### src/rtl/alarm_responder.sv
// alarm_responder: consumer end of the security-FSM status interface.
// Drives siren/strobe/escalation annunciators from the alarm flag and the
// security state, checks keypad disarm codes, and raises disarm_req so the
// security FSM can fall back to OFF. Repeated wrong codes force a timed LOCKOUT.
// Build option: define ALARM_RESPONDER_AUDIT_EN to build the saturating
// wrong-code audit counter on bad_code_count (tied to 0 otherwise).
module alarm_responder #(
  parameter int unsigned       CODE_W      = 4,
  parameter logic [CODE_W-1:0] DISARM_CODE = CODE_W'(4'hA),
  parameter int unsigned       ESC_CYCLES  = 16,
  parameter int unsigned       SIREN_DIV   = 4,
  parameter int unsigned       MAX_TRIES   = 3,
  parameter int unsigned       LOCK_CYCLES = 32
) (
  input  logic              clk,
  input  logic              rst,
  input  logic              alarm_in,
  input  logic [1:0]        state_in,
  input  logic [CODE_W-1:0] code_in,
  input  logic              code_valid,
  output logic              siren,
  output logic              strobe,
  output logic              escalate,
  output logic              disarm_req,
  output logic              lockout,
  output logic [2:0]        resp_state,
  output logic [7:0]        bad_code_count
);

  localparam int unsigned ESC_W  = $clog2(ESC_CYCLES);
  localparam int unsigned LOCK_W = $clog2(LOCK_CYCLES);
  localparam int unsigned DIV_W  = $clog2(SIREN_DIV + 1);
  localparam int unsigned TRY_W  = $clog2(MAX_TRIES + 1);

  localparam logic [ESC_W-1:0]  ESC_LAST  = ESC_W'(ESC_CYCLES - 1);
  localparam logic [LOCK_W-1:0] LOCK_LAST = LOCK_W'(LOCK_CYCLES - 1);
  localparam logic [DIV_W-1:0]  DIV_LAST  = DIV_W'(SIREN_DIV - 1);
  localparam logic [TRY_W-1:0]  TRY_LAST  = TRY_W'(MAX_TRIES - 1);

  typedef enum logic [2:0] {
    S_IDLE      = 3'd0,
    S_WARN      = 3'd1,
    S_SOUNDING  = 3'd2,
    S_ESCALATED = 3'd3,
    S_DISARM    = 3'd4,
    S_LOCKOUT   = 3'd5
  } state_e;

  state_e              state_q, state_d;
  logic [ESC_W-1:0]    esc_q, esc_d;
  logic [LOCK_W-1:0]   lock_q, lock_d;
  logic [DIV_W-1:0]    div_q, div_d;
  logic                phase_q, phase_d;
  logic [TRY_W-1:0]    tries_q, tries_d;

  logic codeOk;
  logic codeBad;
  logic checking;

  assign codeOk   = code_valid && (code_in == DISARM_CODE);
  assign codeBad  = code_valid && (code_in != DISARM_CODE);
  assign checking = (state_q == S_WARN) || (state_q == S_SOUNDING) ||
                    (state_q == S_ESCALATED);

  // Next-state and counter logic; lockout overrides every other transition.
  always_comb begin
    state_d = state_q;
    esc_d   = esc_q;
    lock_d  = lock_q;
    div_d   = div_q;
    phase_d = phase_q;
    tries_d = tries_q;

    case (state_q)
      S_IDLE: begin
        if (alarm_in)                state_d = S_SOUNDING;
        else if (state_in == 2'b10)  state_d = S_WARN;
      end
      S_WARN: begin
        if (alarm_in)                state_d = S_SOUNDING;
        else if (state_in[1] == 1'b0) state_d = S_IDLE;
        else if (codeOk)             state_d = S_DISARM;
      end
      S_SOUNDING: begin
        esc_d = esc_q + 1'b1;
        if (div_q == DIV_LAST) begin
          div_d   = '0;
          phase_d = ~phase_q;
        end else begin
          div_d = div_q + 1'b1;
        end
        if (codeOk)                  state_d = S_DISARM;
        else if (esc_q == ESC_LAST)  state_d = S_ESCALATED;
      end
      S_ESCALATED: begin
        if (codeOk)                  state_d = S_DISARM;
      end
      S_DISARM: begin
        if (!alarm_in && (state_in == 2'b00)) begin
          state_d = S_IDLE;
          esc_d   = '0;
          tries_d = '0;
          div_d   = '0;
          phase_d = 1'b0;
        end
      end
      S_LOCKOUT: begin
        if (lock_q == LOCK_LAST) begin
          state_d = S_ESCALATED;
          tries_d = '0;
        end else begin
          lock_d = lock_q + 1'b1;
        end
      end
      default: state_d = S_IDLE;
    endcase

    if (checking) begin
      if (codeOk) begin
        tries_d = '0;
      end else if (codeBad) begin
        tries_d = tries_q + 1'b1;
        if (tries_q == TRY_LAST) state_d = S_LOCKOUT;
      end
    end

    if ((state_d == S_SOUNDING) && (state_q != S_SOUNDING)) begin
      esc_d   = '0;
      div_d   = '0;
      phase_d = 1'b1;
    end
    if ((state_d == S_LOCKOUT) && (state_q != S_LOCKOUT)) begin
      lock_d = '0;
    end
  end

  // State, counters and outputs registered together so outputs track the new state.
  always_ff @(posedge clk or posedge rst) begin
    if (rst) begin
      state_q    <= S_IDLE;
      esc_q      <= '0;
      lock_q     <= '0;
      div_q      <= '0;
      phase_q    <= 1'b0;
      tries_q    <= '0;
      siren      <= 1'b0;
      strobe     <= 1'b0;
      escalate   <= 1'b0;
      disarm_req <= 1'b0;
      lockout    <= 1'b0;
      resp_state <= 3'd0;
    end else begin
      state_q    <= state_d;
      esc_q      <= esc_d;
      lock_q     <= lock_d;
      div_q      <= div_d;
      phase_q    <= phase_d;
      tries_q    <= tries_d;
      resp_state <= state_d;
      siren      <= (state_d == S_SOUNDING) ? phase_d :
                    ((state_d == S_ESCALATED) || (state_d == S_LOCKOUT));
      strobe     <= (state_d == S_WARN) || (state_d == S_SOUNDING) ||
                    (state_d == S_ESCALATED) || (state_d == S_LOCKOUT);
      escalate   <= (state_d == S_ESCALATED) || (state_d == S_LOCKOUT);
      disarm_req <= (state_d == S_DISARM);
      lockout    <= (state_d == S_LOCKOUT);
    end
  end

`ifdef ALARM_RESPONDER_AUDIT_EN
  logic [7:0] badCnt_q;

  // Saturating audit of wrong codes; survives DISARM, cleared only by reset.
  always_ff @(posedge clk or posedge rst) begin
    if (rst) begin
      badCnt_q <= 8'd0;
    end else if (checking && codeBad && (badCnt_q != 8'hFF)) begin
      badCnt_q <= badCnt_q + 8'd1;
    end
  end

  assign bad_code_count = badCnt_q;
`else
  assign bad_code_count = 8'd0;
`endif

endmodule

### config.mk
export PLATFORM = asap7
export DESIGN_NAME = alarm_responder
export DESIGN_NICKNAME = d
export VERILOG_FILES = /design/src/rtl/alarm_responder.sv
export SDC_FILE = /design/constraint.sdc
export NUM_CORES = 1
export LEC_CHECK = 0
export ABC_AREA = 0
export BUFFER_PORTS_ARGS = -buffer_cell BUFx2_ASAP7_75t_R
export CORE_ASPECT_RATIO = 1.25
export CORE_UTILIZATION = 25
export CORNER = TC
export CTS_BUF_LIST = BUFx2_ASAP7_75t_R
export DETAILED_ROUTE_END_ITERATION = 10
export SYNTH_ARGS = -nofsm -noshare
export SYNTH_HDL_FRONTEND = slang
export SYNTH_SLANG_ARGS = --single-unit
### constraint.sdc
# times in ps, capacitances in fF
create_clock -name clk -period 640 [get_ports clk]
set_clock_uncertainty 20 [all_clocks]
set_input_delay 96 -clock clk [delete_from_list [all_inputs] [get_ports clk]]
set_output_delay 96 -clock clk [all_outputs]
set_load 5 [all_outputs]
==> impl_metrics.tcl <==
set metrics [dict create \
    fin_util_pct 31.0 \
    r2r-start "state_q[0]$_DFF_PP0_" \
    critPathLaunchType "register" \
    synth_area_per_cell_sq_um 0.131 \
    clockRootBuffer "BUFx2" \
    layout.cells.non_filler 261 \
    vias_per_cell 5.09 \
    dr.pass1.iters 3 \
    ant_nets 0 \
    power.density_nw_per_um2 7780 \
    yosys.area.top_type "DFFASRHQNx1" \
    gp_congestion 0.502 \
    start_util_pct 25.9 \
    ys_seq_area_share_pct 44.0 \
    postSynthCellCount 151 \
    synth_area_sq_um 19.8 \
    endpoint_kind "primary output" \
    coreArea_sq_um 76.6 \
    finalMaxSlewViolations 0 \
    synth_area_leaders "DFFASRHQNx1, OR3x1, INVx1, AO21x1, OA21x2" \
    clk_pin_slew_ps 38 \
    synth_top_area_share_pct 44.0 \
    crit_path_start "state_q[2]$_DFF_PP0_" \
    post-route-period-util_pct 51.6 \
    whs_ps 49.6 \
    post-cts-setup-buffers 0 \
    syn_to_final_growth_pct 19.9 \
    cp_num_cells 2 \
    num_vias 1329 \
    grt_max_degree 24 \
    hold_viol_final 0 \
    die_w_um 9.96 \
    cpPeakStageDelay_ps 96 \
    ir_worst_vdd_mv 1.26 \
    status "finished clean" \
    cp.buffers_inverters 2 \
    rsz0062_at_grt "false" \
    yosys-top-cells-count "DFFASRHQNx1, INVx1, OR3x1" \
    cp_max_fo 9 \
    crit_arrival_ps 214 \
    worst-r2r-cell-count 5 \
    fmaxAchievable_mhz 3030 \
    drt_iter0_drc 33 \
    period_needed_ps 330 \
    clockBufferDepth 2 \
    grt_pass1_wl_um 588 \
    cts_resized 0 \
    ff2ff_setup_slack_ps 320 \
    cts_inserted_buffers 3 \
    rows 36 \
    yosys_warnings 1 \
    ys_types 33 \
    final_nets 200 \
    worstSetupEndpoint "resp_state[2]" \
    setup_viol 0 \
    globalRouteTotalUtil_pct 3.76 \
    path_class "reg -> out" \
    crit_family "flip-flops" \
    path_cells "INVx2 -> BUFx2" \
    routedWlPerCell_um 1.35 \
    cap_violations 0 \
    die_h_um 12.0 \
    ys.flop_type "DFFASRHQNx1" \
    max_slew.worst_pin.slew_ps 196 \
    dp_hpwl_um 279 \
    ys_seq_elements 23 \
    clock_latency_ps 49 \
    grt_pass1_vias 1319 \
    portBuffers 17 \
    cpMaxStageDelayCell "DFFASRHQNx1" \
    totalNegativeSetupSlack_ps 0 \
    drive_above_1_share_pct 28.0 \
    cts_hold_repair.buffers 0 \
    drc_errors 0 \
    dp_cells 257 \
    min_path_type "reg -> reg" \
    fp.dieArea_sq_um 119 \
    ioPinCount 26 \
    gr-total-overflow 0 \
    cts-htree-levels 1 \
    antenna_cells 0 \
    cts_tree "done" \
    p_leak_uw 0.0147 \
    async_reset_ff_share_pct 100 \
    wl_um 352 \
    maxSlewHeadroom_pct 38.9 \
    cts.sinks 23 \
    crit_required_ps 524 \
    rr_endpoint "div_q[1]$_DFFE_PP0P_" \
]
## layout make-up
cell class	count	area, sq um
Fill cell	401	52.9
Multi-Input combinational cell	88	8.86
Timing Repair Buffer	17	1.24
Tie cell	31	1.36
Sequential cell	23	8.72
Inverter	26	1.20
Tap cell	72	2.10
Clock buffer	3	0.219
Clock inverter	1	0.0583
## cell families (layout without fill, tap and decap cells)
| family | count (synthesis) | in the layout | synth area share, % |
|---|---|---|---|
| xor gates and xnor gates | 2 | 2 | 1.62 |
| buffers and inverters | 38 | 47 | 10.8 |
| DFF | 23 | 23 | 44.0 |
| AOI/OAI and AO/OA | 36 | 36 | 19.9 |
| other | 2 | 31 | 0.442 |
| and+or+nand+nor | 50 | 50 | 23.2 |
## through the flow
stage | worst slack (ps) | total power [uW] | cell area (sq um)
global placement | 304 | 168 | 23.5
global route | 301 | 193 | 23.8
floorplan | 334 | 158 | 21.1
finish | 310 | 185 | 23.8
CTS | 309 | 186 | 23.8
detailed placement | 302 | 168 | 23.5
## power breakdown
group / switching [uW] / internal [uW] / total (uW)
Combinational: 54.6 / 45.9 / 101
Sequential: 13.4 / 52.7 / 66.2
Clock: 12.8 / 5.29 / 18.1
## routing by layer
layer | routed length (um) | vias up | GRT usage [%] | part of all wire (%)
M7 | 0 | - | 0 | 0
M6 | 0 | 0 | 0 | 0
M5 | 10 | 0 | 1.05 | 2.8
M4 | 26 | 10 | 1.54 | 7.4
M3 | 174 | 52 | 7.64 | 49
M2 | 141 | 721 | 8.11 | 40
M1 | - | 546 | - | -
## sequential cells by signal, summed over array words and instances, names as in the netlist
| name | count |
|---|---|
| lockout | 1 |
| lock_q | 5 |
| siren | 1 |
| state_q | 3 |
| escalate | 1 |
| strobe | 1 |
| phase_q | 1 |
| disarm_req | 1 |
| esc_q | 4 |
| tries_q | 2 |
| div_q | 3 |
## placed cells by master, fill, tap and decap left out, types with 5 or more instances in the layout
master	n
AND3x1	7
OA211x2	6
INVx1	23
AND2x2	6
TIELOx1	8
OR3x1	12
OA21x2	7
TIEHIx1	23
BUFx2	20
NAND2x1	7
DFFASRHQNx1	23
OR2x2	5
AO21x1	9
## worst min path at each step
stage                          startpoint                    end  slack [ps]  cells after the start
global route        lock_q[4]$_DFFE_PP0P_  lock_q[4]$_DFFE_PP0P_          52                      1
detailed placement  lock_q[4]$_DFFE_PP0P_  lock_q[4]$_DFFE_PP0P_          51                      1
floorplan           lock_q[4]$_DFFE_PP0P_  lock_q[4]$_DFFE_PP0P_          47                      1
CTS                 lock_q[4]$_DFFE_PP0P_  lock_q[4]$_DFFE_PP0P_          49                      1
global placement    lock_q[4]$_DFFE_PP0P_  lock_q[4]$_DFFE_PP0P_          51                      1
finish              lock_q[4]$_DFFE_PP0P_  lock_q[4]$_DFFE_PP0P_          50                      1
No activity file was read; power rests on OpenSTA's default activity.
